===== src/rtl/rv32_pkg.sv =====
// Shared types for the RV32IMAC fetch/align slice: buffered halfword entry,
// request FSM states and the compressed-encoding test.
package rv32_pkg;

    localparam int FETCH_BUF_HW_DEFAULT = 6;

    typedef struct packed {
        logic [15:0] data;
        logic        err;
    } fetch_hw_t;

    typedef enum logic [1:0] {
        ST_IDLE,
        ST_REQ,
        ST_WAIT
    } req_state_t;

    // Any encoding whose low two bits are not 2'b11 is a 16-bit instruction.
    function automatic logic hw_is_compressed(input logic [15:0] hw);
        return hw[1:0] != 2'b11;
    endfunction

endpackage


===== src/rtl/rv32imac_hw_fifo.sv =====
// Circular halfword buffer that accepts and retires up to two entries per cycle
// and exposes the two oldest entries for instruction realignment.
module rv32imac_hw_fifo
    import rv32_pkg::*;
#(
    parameter int DEPTH = FETCH_BUF_HW_DEFAULT
) (
    input  logic                         clk,
    input  logic                         rst_n,
    input  logic                         flush,
    input  logic [1:0]                   push_cnt,
    input  fetch_hw_t                    push_hw0,
    input  fetch_hw_t                    push_hw1,
    input  logic [1:0]                   pop_cnt,
    output fetch_hw_t                    head0,
    output fetch_hw_t                    head1,
    output logic [$clog2(DEPTH+1)-1:0]   count
);

    localparam int PW = $clog2(DEPTH);
    localparam int CW = $clog2(DEPTH + 1);
    localparam logic [PW:0] DEPTH_W = (PW + 1)'(DEPTH);

    fetch_hw_t     mem [DEPTH];
    logic [PW-1:0] rd_ptr;
    logic [PW-1:0] wr_ptr;

    // Depth need not be a power of two, so pointers wrap explicitly.
    function automatic logic [PW-1:0] advance(input logic [PW-1:0] ptr, input logic [1:0] step);
        logic [PW:0] sum;
        sum = {1'b0, ptr} + (PW + 1)'(step);
        if (sum >= DEPTH_W) begin
            sum = sum - DEPTH_W;
        end
        return sum[PW-1:0];
    endfunction

    always_ff @(posedge clk or negedge rst_n) begin
        if (!rst_n) begin
            rd_ptr <= '0;
            wr_ptr <= '0;
            count  <= '0;
        end else if (flush) begin
            rd_ptr <= '0;
            wr_ptr <= '0;
            count  <= '0;
        end else begin
            rd_ptr <= advance(rd_ptr, pop_cnt);
            wr_ptr <= advance(wr_ptr, push_cnt);
            count  <= count + CW'(push_cnt) - CW'(pop_cnt);
        end
    end

    always_ff @(posedge clk) begin
        if (!flush && push_cnt != 2'd0) begin
            mem[wr_ptr] <= push_hw0;
        end
        if (!flush && push_cnt == 2'd2) begin
            mem[advance(wr_ptr, 2'd1)] <= push_hw1;
        end
    end

    assign head0 = mem[rd_ptr];
    assign head1 = mem[advance(rd_ptr, 2'd1)];

endmodule


===== src/rtl/rv32imac_fetch_align.sv =====
// Fetch stage: issues word reads, buffers halfwords, realigns 16/32-bit
// instructions and handles redirects by discarding the stale in-flight response.
module rv32imac_fetch_align
    import rv32_pkg::*;
#(
    parameter logic        RV32C     = 1'b1,
    parameter int          BUF_HW    = FETCH_BUF_HW_DEFAULT,
    parameter logic [31:0] BOOT_ADDR = 32'h8000_0000
) (
    input  logic        clk_i,
    input  logic        rst_ni,
    input  logic        flush_i,
    input  logic [31:0] flush_pc_i,
    output logic        imem_req_o,
    output logic [31:0] imem_addr_o,
    input  logic        imem_gnt_i,
    input  logic        imem_rvalid_i,
    input  logic [31:0] imem_rdata_i,
    input  logic        imem_err_i,
    output logic [31:0] instr_o,
    output logic        instr_valid_o,
    output logic        instr_compressed_o,
    output logic [31:0] instr_pc_o,
    output logic        instr_fault_o,
    input  logic        instr_ready_i
);

    localparam int          CW      = $clog2(BUF_HW + 1);
    localparam logic [CW-1:0] DEPTH_C = CW'(BUF_HW);
    localparam logic [31:0] BOOT_PC = BOOT_ADDR & ~32'd1;

    req_state_t  state;
    req_state_t  state_next;
    logic [31:0] fetch_pc;
    logic [31:0] fetch_pc_next;
    logic [31:0] req_addr;
    logic [31:0] flush_target;
    logic        drop;
    logic        drop_next;
    logic [CW-1:0] count;
    logic [CW-1:0] free;
    fetch_hw_t   h0;
    fetch_hw_t   h1;
    fetch_hw_t   push_hw0;
    fetch_hw_t   push_hw1;
    logic [1:0]  push_cnt;
    logic [1:0]  pop_cnt;
    logic        is_c;
    logic        enough;

    assign flush_target = flush_pc_i & ~32'd1;
    assign free         = DEPTH_C - count;
    assign imem_req_o   = (state == ST_REQ);
    assign imem_addr_o  = req_addr & ~32'd3;

    // A request made while the old path was live becomes stale on redirect;
    // it must never advance fetch_pc and its response is dropped.
    always_comb begin
        state_next    = state;
        fetch_pc_next = fetch_pc;
        drop_next     = drop;
        unique case (state)
            ST_IDLE: if (flush_i || free >= CW'(2)) state_next = ST_REQ;
            ST_REQ:  if (imem_gnt_i) state_next = ST_WAIT;
            ST_WAIT: if (imem_rvalid_i) state_next = ST_IDLE;
            default: state_next = ST_IDLE;
        endcase
        if (flush_i) begin
            fetch_pc_next = flush_target;
            drop_next     = (state == ST_REQ) || (state == ST_WAIT && !imem_rvalid_i);
        end else begin
            if (state == ST_REQ && imem_gnt_i && !drop) begin
                fetch_pc_next = {fetch_pc[31:2] + 30'd1, 2'b00};
            end
            if (state == ST_WAIT && imem_rvalid_i) begin
                drop_next = 1'b0;
            end
        end
    end

    // After a redirect to an odd halfword the lower half of the first word is skipped.
    always_comb begin
        push_cnt = 2'd0;
        push_hw0 = '{data: imem_rdata_i[15:0], err: imem_err_i};
        push_hw1 = '{data: imem_rdata_i[31:16], err: imem_err_i};
        if (state == ST_WAIT && imem_rvalid_i && !drop && !flush_i) begin
            if (req_addr[1]) begin
                push_cnt = 2'd1;
                push_hw0 = push_hw1;
            end else begin
                push_cnt = 2'd2;
            end
        end
    end

    always_comb begin
        is_c               = RV32C && hw_is_compressed(h0.data);
        enough             = is_c ? (count != '0) : (count >= CW'(2));
        instr_valid_o      = enough && !flush_i;
        instr_compressed_o = is_c;
        instr_o            = is_c ? {16'h0000, h0.data} : {h1.data, h0.data};
        instr_fault_o      = is_c ? h0.err : (h0.err | h1.err);
        pop_cnt            = 2'd0;
        if (instr_valid_o && instr_ready_i) begin
            pop_cnt = is_c ? 2'd1 : 2'd2;
        end
    end

    always_ff @(posedge clk_i or negedge rst_ni) begin
        if (!rst_ni) begin
            state      <= ST_IDLE;
            fetch_pc   <= BOOT_PC;
            req_addr   <= BOOT_PC;
            instr_pc_o <= BOOT_PC;
            drop       <= 1'b0;
        end else begin
            state    <= state_next;
            fetch_pc <= fetch_pc_next;
            drop     <= drop_next;
            if (state == ST_IDLE && state_next == ST_REQ) begin
                req_addr <= fetch_pc_next;
            end
            if (flush_i) begin
                instr_pc_o <= flush_target;
            end else if (pop_cnt != 2'd0) begin
                instr_pc_o <= instr_pc_o + ((pop_cnt == 2'd2) ? 32'd4 : 32'd2);
            end
        end
    end

    rv32imac_hw_fifo #(
        .DEPTH(BUF_HW)
    ) u_fifo (
        .clk     (clk_i),
        .rst_n   (rst_ni),
        .flush   (flush_i),
        .push_cnt(push_cnt),
        .push_hw0(push_hw0),
        .push_hw1(push_hw1),
        .pop_cnt (pop_cnt),
        .head0   (h0),
        .head1   (h1),
        .count   (count)
    );

endmodule


===== config.mk =====
export PLATFORM = ihp-sg13g2
export DESIGN_NAME = rv32imac_fetch_align
export DESIGN_NICKNAME = d
export VERILOG_FILES = /design/src/rtl/rv32_pkg.sv /design/src/rtl/rv32imac_hw_fifo.sv /design/src/rtl/rv32imac_fetch_align.sv
export SDC_FILE = /design/constraint.sdc
export NUM_CORES = 1
export LEC_CHECK = 0
export ABC_CLOCK_PERIOD_IN_PS = 1660
export BUFFER_PORTS_ARGS = -buffer_cell sg13g2_buf_4
export CORE_MARGIN = 22
export CORE_UTILIZATION = 54
export DETAILED_ROUTE_END_ITERATION = 10
export GPL_ROUTABILITY_DRIVEN = 1
export PLACE_DENSITY = 0.79
export SLEW_MARGIN = 20
export SYNTH_ARGS = -nofsm -noshare
export SYNTH_HDL_FRONTEND = slang
export SYNTH_SLANG_ARGS = --single-unit

===== constraint.sdc =====
create_clock -name clk_i -period 1.66 [get_ports clk_i]
set_clock_uncertainty 0.05 [all_clocks]
set_input_delay 0.332 -clock clk_i [delete_from_list [all_inputs] [get_ports clk_i]]
set_output_delay 0.332 -clock clk_i [all_outputs]
set_load 0.02 [all_outputs]

After elaboration in Yosys (flattened, before gate mapping)

Memory sizes are Yosys's and may differ from the RTL's.
Index checks and enable logic that the tools add are counted.

Add/sub/neg operators: 13
$lt $le $gt $ge: 6
Equality and inequality tests: 6
Multiplexer cells: 32
Bitwise gates (word level): 1
Reduce and logical (&&, ||, !) cells: 22

Operator list:

| cell                  | count |
|---|---|
| $mux 32               | 5 |
| $mux 17               | 2 |
| $add 32x3->32         | 1 |
| $add 30x1->30 const B | 1 |
| $mux 3                | 9 |
| $ge 4x3->1 const B    | 4 |
| $mux 2                | 7 |
| $sub 3x3->3 const B   | 4 |
| $logic_and 1x1->1     | 11 |
| $add 3x1->4 const B   | 2 |
| $add 3x2->4           | 2 |
| $mux 1                | 8 |
| $reduce_bool 2->1     | 4 |
| $eq 2x2->1 const B    | 3 |
| $ge 3x2->1 const B    | 2 |
| $pmux 2 s3            | 1 |
| $eq 2x1->1 const B    | 2 |
| $add 3x2->3           | 1 |
| $logic_not 1->1       | 3 |
| $reduce_bool 3->1     | 1 |
| $sub 3x2->3           | 1 |
| $sub 3x3->3 const A   | 1 |
| $logic_not 2->1       | 1 |
| $logic_or 1x1->1      | 2 |
| 2 further kinds       | 2 |

Register bits after elaboration: 108
Memory bits (writable): 102
Input bits: 71
Output and inout port bits: 100
Logic and storage cells: 89
Memories: 1

Memories:

| memory     | depth | width | rd ports | clocked after Yosys merged registers in | write ports | line                   | text |
|---|---|---|---|---|---|---|---|
| u_fifo.mem | 6     | 17    | 2        | 0                                       | 2           | rv32imac_hw_fifo.sv:24 | `fetch_hw_t mem [DEPTH];` |

Depth between registers and ports, before layout

Gate-level depths: netlist of run 1.
An unclocked memory read counts as a cell.

Depth after elaboration: 11
Gate-level depth with buffers: 13
Gate-level depth less buffers: 8

Hierarchy

From an unflattened synthesis of run 1, not the netlist that was laid out.

Cells, all modules: 1497
Area, all modules: 24261.9 µm²

By module, submodules not included:

| module               | times used | cells each | area an instance (µm²) | sequential area each (µm²) |
|---|---|---|---|---|
| rv32imac_hw_fifo     | 1          | 796        | 13548.2                | 5437.8 |
| rv32imac_fetch_align | 1          | 701        | 10713.8                | 4702.9 |

Worst setup path after synthesis of run 1

Ideal clock, no wire load.

Kind: flip-flop to output port
From: register u_fifo.rd_ptr[2]
To: output instr_o[23]
Arrival: 1373 ps
Required time: 1278 ps
Path slack: -95 ps
Cell stages (with the launch flop): 11
Path buffers: 3
Cell sequence: dfrbpq_1 > buf_4 > inv_1 > nor2_1 > nand3b_1 > o21ai_1 > buf_2 > buf_2 > mux2_1 > o21ai_1 > nor3_1

Longest elaborated chain between the ends: 5
Elaborated cells on any way between the ends: 7
Classes of those cells: add/sub (2); order compare (1); eq/ne (1); mux (2); memory (1)

Ends and longest elaborated chain:

| item                                             | line                                           | text |
|---|---|---|
| from (decl)                                      | rv32imac_hw_fifo.sv:25                         | `logic [PW-1:0] rd_ptr;` |
| from (signal assigned)                           | rv32imac_hw_fifo.sv:48                         | `rd_ptr <= advance(rd_ptr, pop_cnt);` |
| $add 3x1->4                                      | rv32imac_hw_fifo.sv:31                         | `sum = {1'b0, ptr} + (PW + 1)'(step);` |
| $ge 4x3->1 / $sub 3x3->3 (equally long branches) | rv32imac_hw_fifo.sv:32, rv32imac_hw_fifo.sv:33 |  |
| $mux 3                                           | rv32imac_hw_fifo.sv:32                         | `if (sum >= DEPTH_W) begin` |
| $mem_v2 6x17 (*)                                 | --                                             |  |
| $mux 32 (*)                                      | rv32imac_fetch_align.sv:101                    | `instr_o = is_c ? {16'h0000, h0.data} : {h1.data, h0.data};` |
| to (decl)                                        | rv32imac_fetch_align.sv:20                     | `output logic [31:0] instr_o,` |

Every way passes the cells marked *; elsewhere a longest branch is shown, timed or not.

Worst setup path after layout of run 1

From: register u_fifo.rd_ptr[0]
To: output instr_o[23]

The elaborated chain is that of the path after synthesis.

==> qor.csv, run 1 <==
stage;metric;value;unit
outcome;status;finished with violations;
outcome;failing checks;negative setup slack;
floorplanning;die width;251;µm
worst_hold_path;Hold Path Depth;2;
worst_setup_path;CP most frequent cell;buf_8;
layout;multi-input logic area;0.0117;mm²
worst_hold_path;hold_sp;imem_rvalid_i;
sta;Worst-Margin Slew;240;ps
clock_tree;maximum clock path buffer count;3;
clock_tree;Clock Pin Slew Worst Setup and Hold Paths;30;ps
grt;number of antenna violations at the first check in global routing;0;
grt;first-pass GRT wire length;86200;µm
worst_setup_path;Worst Setup Start Kind;register;
worst_hold_path;hold path endpoint;state[1]$_DFF_PN0_;
place;Placer Congestion;0.566;
worst_setup_path;CP max stage cell;dfrbpq_2;
clock_tree;clock tree sinks;207;
clock_tree;total CTS buffers;31;
layout;Final #Nets;2014;
worst_setup_path;worst-path cell chain;buf_8 -> buf_2 -> buf_8 -> nand2_1 -> buf_8 -> buf_16 -> nor2_1 -> o21ai_1 -> o21ai_1 -> nor3_2 -> buf_4;
worst_setup_path;worst reg2reg setup slack;-80;ps
flow_run;max_cap viols;0;
routing;Detail Route Metal4 WL;3720;µm
sta;worst setup margin;-353;ps
sta;RSZ-0062 raised after global routing;yes;
floorplanning;DIE AREA;0.0632;mm²
place;port bufs;166;
worst_setup_path;largest fanout on the critical path;8;
sta;minimum clock period;2010;ps
worst_setup_path;Setup CP Type;register to primary output;
grt;largest net degree at the start of global routing;9;
logic_synthesis;compound-cell area share of the yosys netlist;14.4;%
logic_synthesis;largest family of logic cells by synthesized area;simple AND/OR/NAND/NOR gates;
clock_tree;clk root buf;buf_8;
power;Power Dens Cells;580;mW/mm²
sta;fin crit share;121;%
place;detailed placement HPWL;46000;µm
sta;pins over their fanout limit;0;
clock_tree;worst skew pair latency;310;ps
sta;Setup-failing EPs final;49;
routing;total wire length;60100;µm
worst_setup_path;RR Endpoint;instr_pc_o[6]$_DFFE_PN0P_;
clock_tree;H-tree Lvls;2;
floorplanning;I/O pin cnt;171;
layout;layout cell share with drive strength beyond 1;20.8;%
worst_hold_path;HP Class;primary input to register;
routing;Metal2 WL;28500;µm
logic_synthesis;proportion of synthesized area in mux cells;12.0;%
layout;sequential cell area;0.0101;mm²
sta;Max Clk Rate;497;MHz
sta;setup TNS;-6370;ps
worst_setup_path;Reg-to-Reg Start;u_fifo.rd_ptr[0]$_DFF_PN0_;
logic_synthesis;Yosys warning total;1;
place;placed cells;1868;
floorplanning;Starting Density;55.0;%
layout;final cell count without fillers;1944;
logic_synthesis;Syn Std Cell Area;0.0232;mm²
sta;Hold Violations, Final;0;
routing;initial drt markers;923;
sta;Slew Limit Fails;0;
routing;per-cell routed wire length;30.9;µm
logic_synthesis;Synth Flop Type;dfrbpq_1;
layout;area growth from synthesis to layout;31.6;%
power;Leak;998;nW
grt;vias in the first global route;12000;
worst_setup_path;family with the most delay on the worst path;buffers and inverters;
grt;GRT Overall Usage;11.8;%
sta;Slew HR;90.4;%
worst_setup_path;CP required;1280;ps
logic_synthesis;XOR/XNOR Fraction of Synth Area;2.25;%
routing;Pre-antenna DRT Iters;5;
worst_setup_path;cells on worst reg2reg path;11;
layout;Fillers;1816;
power;peak supply drop;18600;µV
logic_synthesis;post-synthesis sequential area ratio;43.7;%
routing;post-DR vias/cell;6.41;
floorplanning;chip height;251;µm
routing;Post-route DRC;0;
routing;vias;12500;
floorplanning;total core area;0.0422;mm²
logic_synthesis;FF+latch count, synth;207;
worst_setup_path;Worst EP arrival;1630;ps
grt;remaining global-route overflow;0;
floorplanning;Tapcell Cnt;0;
logic_synthesis;synth unique cells;37;
worst_setup_path;crit path launch;u_fifo.rd_ptr[0]$_DFF_PN0_;
logic_synthesis;Gate Count Post-Synth;1500;
floorplanning;Cell Rows;54;
worst_setup_path;Critical path buffers and inverters;6;
logic_synthesis;Syn Area/Cell;15.5;µm²
routing;Final ANT Viol Nets;0;
layout;commonest non-fill, non-tap cell in the layout;nand2_1;
layout;# diodes;0;
logic_synthesis;post-synthesis simple-gate area fraction;20.0;%
place;Place WS;-207;ps
power;Design Power;17.7;mW
worst_setup_path;Setup crit end kind;primary output;
routing;WL Metal3;27700;µm
layout;most frequent cells in the layout;nand2_1, dfrbpq_1, buf_1;
worst_setup_path;Critical Path Max Stage Delay;190;ps
clock_tree;CTS tree;done;
## per-stage QoR
stage / cell area (µm²) / utilization [%] / hold slack [ps]
6_report: 30600 / 72.4 / 155
5_1_grt: 30600 / 72.4 / 123
4_1_cts: 29800 / 70.5 / 132
3_5_place_dp: 27800 / 65.8 / 241
3_3_place_gp: 27800 / 65.8 / 235
2_1_floorplan: 24100 / - / 219
## report_power, final
| group | total (mW) | switching, mW | internal (mW) |
|---|---|---|---|
| Sequential | 8.56 | 0.548 | 8.01 |
| Combinational | 5.05 | 2.42 | 2.63 |
| Clock | 4.12 | 1.46 | 2.66 |
| Total | 17.7 | 4.43 | 13.3 |
## per-layer routing
metal / GRT usage [%] / vias to the layer above / share of wire [%]
Metal1: - / 6093 / -
Metal2: 27.5 / 5735 / 47
Metal3: 20.1 / 620 / 46
Metal4: 0.512 / 11 / 6.2
Metal5: 0 / - / 0.21
## worst reg2reg max path, stage delays in order, from the launching register on
cell      delay [ps]
dfrbpq_2         190
buf_8             90
mux4_1           210
a21o_1            90
buf_2             80
nand4_1          190
a21oi_2          190
buf_1            110
buf_2             90
nand3_1          120
mux2_1           160
nand2_1           40
## kinds of logic (layout without fill, tap and decap cells)
group                  after synthesis  after routing
AND/OR/NAND/NOR                    552            552
AO/OA/AOI/OAI                      342            342
buffers and inverters              227            568
flip-flops                         207            207
multiplexers                       134            134
XOR/XNOR                            36             36
other                                2            105
## cells in the mapped netlist, types with 18 or more instances
| cell type | n | area share, % |
|---|---|---|
| buf_1 | 140 | 4.4 |
| xnor2_1 | 28 | 1.7 |
| nor2b_1 | 28 | 1.1 |
| mux2_1 | 116 | 9.1 |
| a21oi_1 | 56 | 2.2 |
| dfrbpq_1 | 207 | 44 |
| a21o_1 | 20 | 1.1 |
| nor3_1 | 33 | 1.3 |
| nand2_1 | 247 | 7.7 |
| and2_1 | 28 | 1.1 |
| inv_1 | 45 | 1.1 |
| o21ai_1 | 183 | 7.1 |
| nand3_1 | 21 | 0.82 |
| nand2b_1 | 29 | 1.1 |
| mux4_1 | 18 | 3.0 |
| buf_2 | 26 | 1.0 |
| nor2_1 | 90 | 2.8 |
| a22oi_1 | 77 | 3.6 |
## how the worst max path moves through the flow
stage | end | slack, ps | cells past startpoint
2_1_floorplan | u_fifo.mem[5][1]$_DFFE_PP_ | 5 | 12
3_5_place_dp | req_addr[31]$_DFFE_PN1P_ | -210 | 10
5_1_grt | instr_o[23] | -420 | 11
6_report | instr_o[23] | -350 | 11
3_3_place_gp | fetch_pc[29]$_DFF_PN0_ | -120 | 10
4_1_cts | instr_o[28] | -270 | 11
## registers in the layout, indices dropped and copies added (netlist names)
register and flops:
u_fifo.mem 102, fetch_pc 31, u_fifo.count 3, u_fifo.wr_ptr 3, u_fifo.rd_ptr 3, state 2, instr_pc_o 31, drop 1
req_addr 31
## timing repair
item | in CTS | in global routing
endpoints found under the hold margin | 0 | 0
resized for setup | 67 | 90
endpoints found under the setup margin | 53 | 136
pin swaps | 15 | 59
hold buffers | 0 | 0
setup buffers | 13 | 32
## cell type report
class                           instances  share of cell area, %
Multi-Input combinational cell       1064                   38.2
Sequential cell                       207                   33.2
Timing Repair Buffer                  487                   20.7
Clock buffer                           33                   4.54
Tie cell                              105                   2.49
Inverter                               47                  0.867
Clock inverter                          1                 0.0178
No activity file was read; power rests on OpenSTA's default activity.
==> inputs of run 2 (changes only) <==
Settings changed: ABC_CLOCK_PERIOD_IN_PS 1660 to 1700.
Clock period 1.66 ns to 1.7 ns, I/O delays scaled along.
==> qor.csv, run 2 (synthesis results as in run 1) <==
stage;metric;value;unit
routing;Pre-antenna DRT Iters;5;
worst_setup_path;CP required;1310;ps
sta;Slew Limit Fails;0;
worst_setup_path;Setup crit end kind;primary output;
clock_tree;maximum clock path buffer count;3;
layout;layout cell share with drive strength beyond 1;19.3;%
sta;minimum clock period;1950;ps
layout;area growth from synthesis to layout;28.4;%
sta;pins over their fanout limit;0;
routing;initial drt markers;750;
routing;per-cell routed wire length;28.9;µm
power;sequential cell fraction of total power;49.0;%
grt;remaining global-route overflow;0;
layout;design area;0.0298;mm²
worst_setup_path;Setup CP Type;register to primary output;
floorplanning;DIE AREA;0.0632;mm²
sta;Worst-Margin Slew;550;ps
grt;first-pass GRT wire length;83800;µm
power;P_sw;4.24;mW
routing;total wire length;55900;µm
layout;most frequent cells in the layout;nand2_1, dfrbpq_1, buf_1;
sta;hold slack;148;ps
floorplanning;total core area;0.0422;mm²
layout;# diodes;0;
sta;Slew HR;78.1;%
sta;worst setup margin;-247;ps
grt;GRT Overall Usage;11.4;%
clock_tree;Clock Pin Slew Worst Setup and Hold Paths;30;ps
floorplanning;Tapcell Cnt;0;
outcome;status;finished with violations;
power;Power Dens Cells;574;mW/mm²
floorplanning;I/O pin cnt;171;
sta;Setup-failing EPs final;57;
routing;vias;11800;
power;Design Power;17.1;mW
clock_tree;clk root buf;buf_8;
sta;RSZ-0062 raised after global routing;yes;
clock_tree;clock tree sinks;207;
outcome;failing checks;negative setup slack;
power;Clock power frac;23.4;%
layout;commonest non-fill, non-tap cell in the layout;nand2_1;
place;area post-placement;0.0276;mm²
sta;fin crit share;115;%
grt;number of antenna violations at the first check in global routing;0;
clock_tree;H-tree Lvls;2;
sta;setup TNS;-6160;ps
clock_tree;CTS tree;done;
floorplanning;chip height;251;µm
routing;Final ANT Viol Nets;0;
layout;Biggest register;u_fifo.mem;
sta;Hold Violations, Final;0;
floorplanning;Starting Density;55.0;%
clock_tree;worst skew pair latency;300;ps
layout;Final #Nets;2006;
worst_setup_path;worst reg2reg setup slack;-120;ps
place;Placer Congestion;0.517;
floorplanning;Cell Rows;54;
routing;post-DR vias/cell;6.08;
power;Switching Fraction;24.8;%
sta;Max Clk Rate;514;MHz
grt;largest net degree at the start of global routing;9;
power;Internal Pwr Total;12.9;mW
power;combinational share of power;27.6;%
worst_setup_path;Worst EP arrival;1560;ps
clock_tree;total CTS buffers;31;
flow_run;max_cap viols;0;
layout;max reg flops;102;
place;detailed placement HPWL;44300;µm
place;port bufs;166;
grt;vias in the first global route;12200;
worst_setup_path;largest fanout on the critical path;4;
worst_hold_path;HP Class;primary input to register;
worst_setup_path;Worst Setup Start Kind;register;
power;Leak;1030;nW
routing;Post-route DRC;0;
power;peak supply drop;10200;µV
floorplanning;die width;251;µm
place;Place WS;-147;ps
==> run 2: changes by cell type in the layout (fill, tap and decap cells not counted), moves of 2 or more <==
cell,before,now
buf_16,43,29
a21oi_1,47,54
a21oi_2,10,3
buf_2,44,50
buf_1,191,196
nand2_1,238,242
nand2_2,10,6
nor3_1,11,15
nor3_2,23,19
buf_8,52,49
buf_4,190,188
==> run 2: repair_timing <==
action | CTS | global route
resized for setup | 82 | 27
pin swaps | 37 | 38
hold buffers | 0 | 0
endpoints found under the setup margin | 63 | 89
endpoints found under the hold margin | 0 | 0
setup buffers | 22 | 22
cloned | 0 | 0
==> run 2: cell type report <==
class / instances / area, µm²
tie: 105 / 762
sequential: 207 / 10100
multi-input combinational: 1064 / 11600
clock inverter: 1 / 5.44
clock buffer: 33 / 1390
fill: 1830 / 12400
timing repair buffer: 479 / 5690
inverter: 47 / 269
==> run 2: final timing paths <==
path / cells past startpoint / to / from
worst max-delay path: 9 / instr_o[18] / u_fifo.rd_ptr[0]$_DFF_PN0_
worst min-delay path: 2 / state[1]$_DFF_PN0_ / imem_rvalid_i
worst max register to register: 12 / instr_pc_o[29]$_DFFE_PN0P_ / u_fifo.rd_ptr[0]$_DFF_PN0_
worst min register to register: 2 / u_fifo.mem[4][12]$_DFFE_PP_ / u_fifo.mem[4][12]$_DFFE_PP_
max in group asynchronous: 3 / u_fifo.wr_ptr[2]$_DFF_PN0_ / rst_ni
min in group asynchronous: 1 / req_addr[22]$_DFFE_PN0P_ / rst_ni
==> run 2: per-stage QoR <==
stage               cells  utilization (%)
floorplan            1603                -
global placement     1870             65.3
detailed placement   1870             65.3
CTS                  1921             70.1
global route         1936             70.7
finish               1936             70.7
==> run 2: power by group through the flow <==
stage | Combinational, mW | Clock (mW) | Sequential (mW)
after global routing | 5.07 | 4.17 | 8.46
after CTS | 4.65 | 4.02 | 8.37
after global placement | 4.28 | 0 | 8.37
after floorplan | 2.64 | 0 | 8.20
after detailed placement | 4.38 | 0 | 8.43
final | 4.72 | 4.01 | 8.39
==> run 2: per-layer routing <==
metal | vias to the layer above | part of all wire (%) | track usage [%] | wire, µm
Metal5 | - | 0.24 | 0.0664 | 132
Metal4 | 8 | 3.3 | 0.252 | 1840
Metal3 | 329 | 49 | 20.3 | 27400
Metal2 | 5357 | 47 | 25.6 | 26500
Metal1 | 6079 | - | - | -
==> run 2: critical path: stages (launching register included) <==
cell and delay, ps:
dfrbpq_2 200, buf_2 100, nand2_1 70, o21ai_1 160, buf_2 160, buf_1 100
mux2_1 110, o21ai_1 80, nor3_2 120, buf_4 140
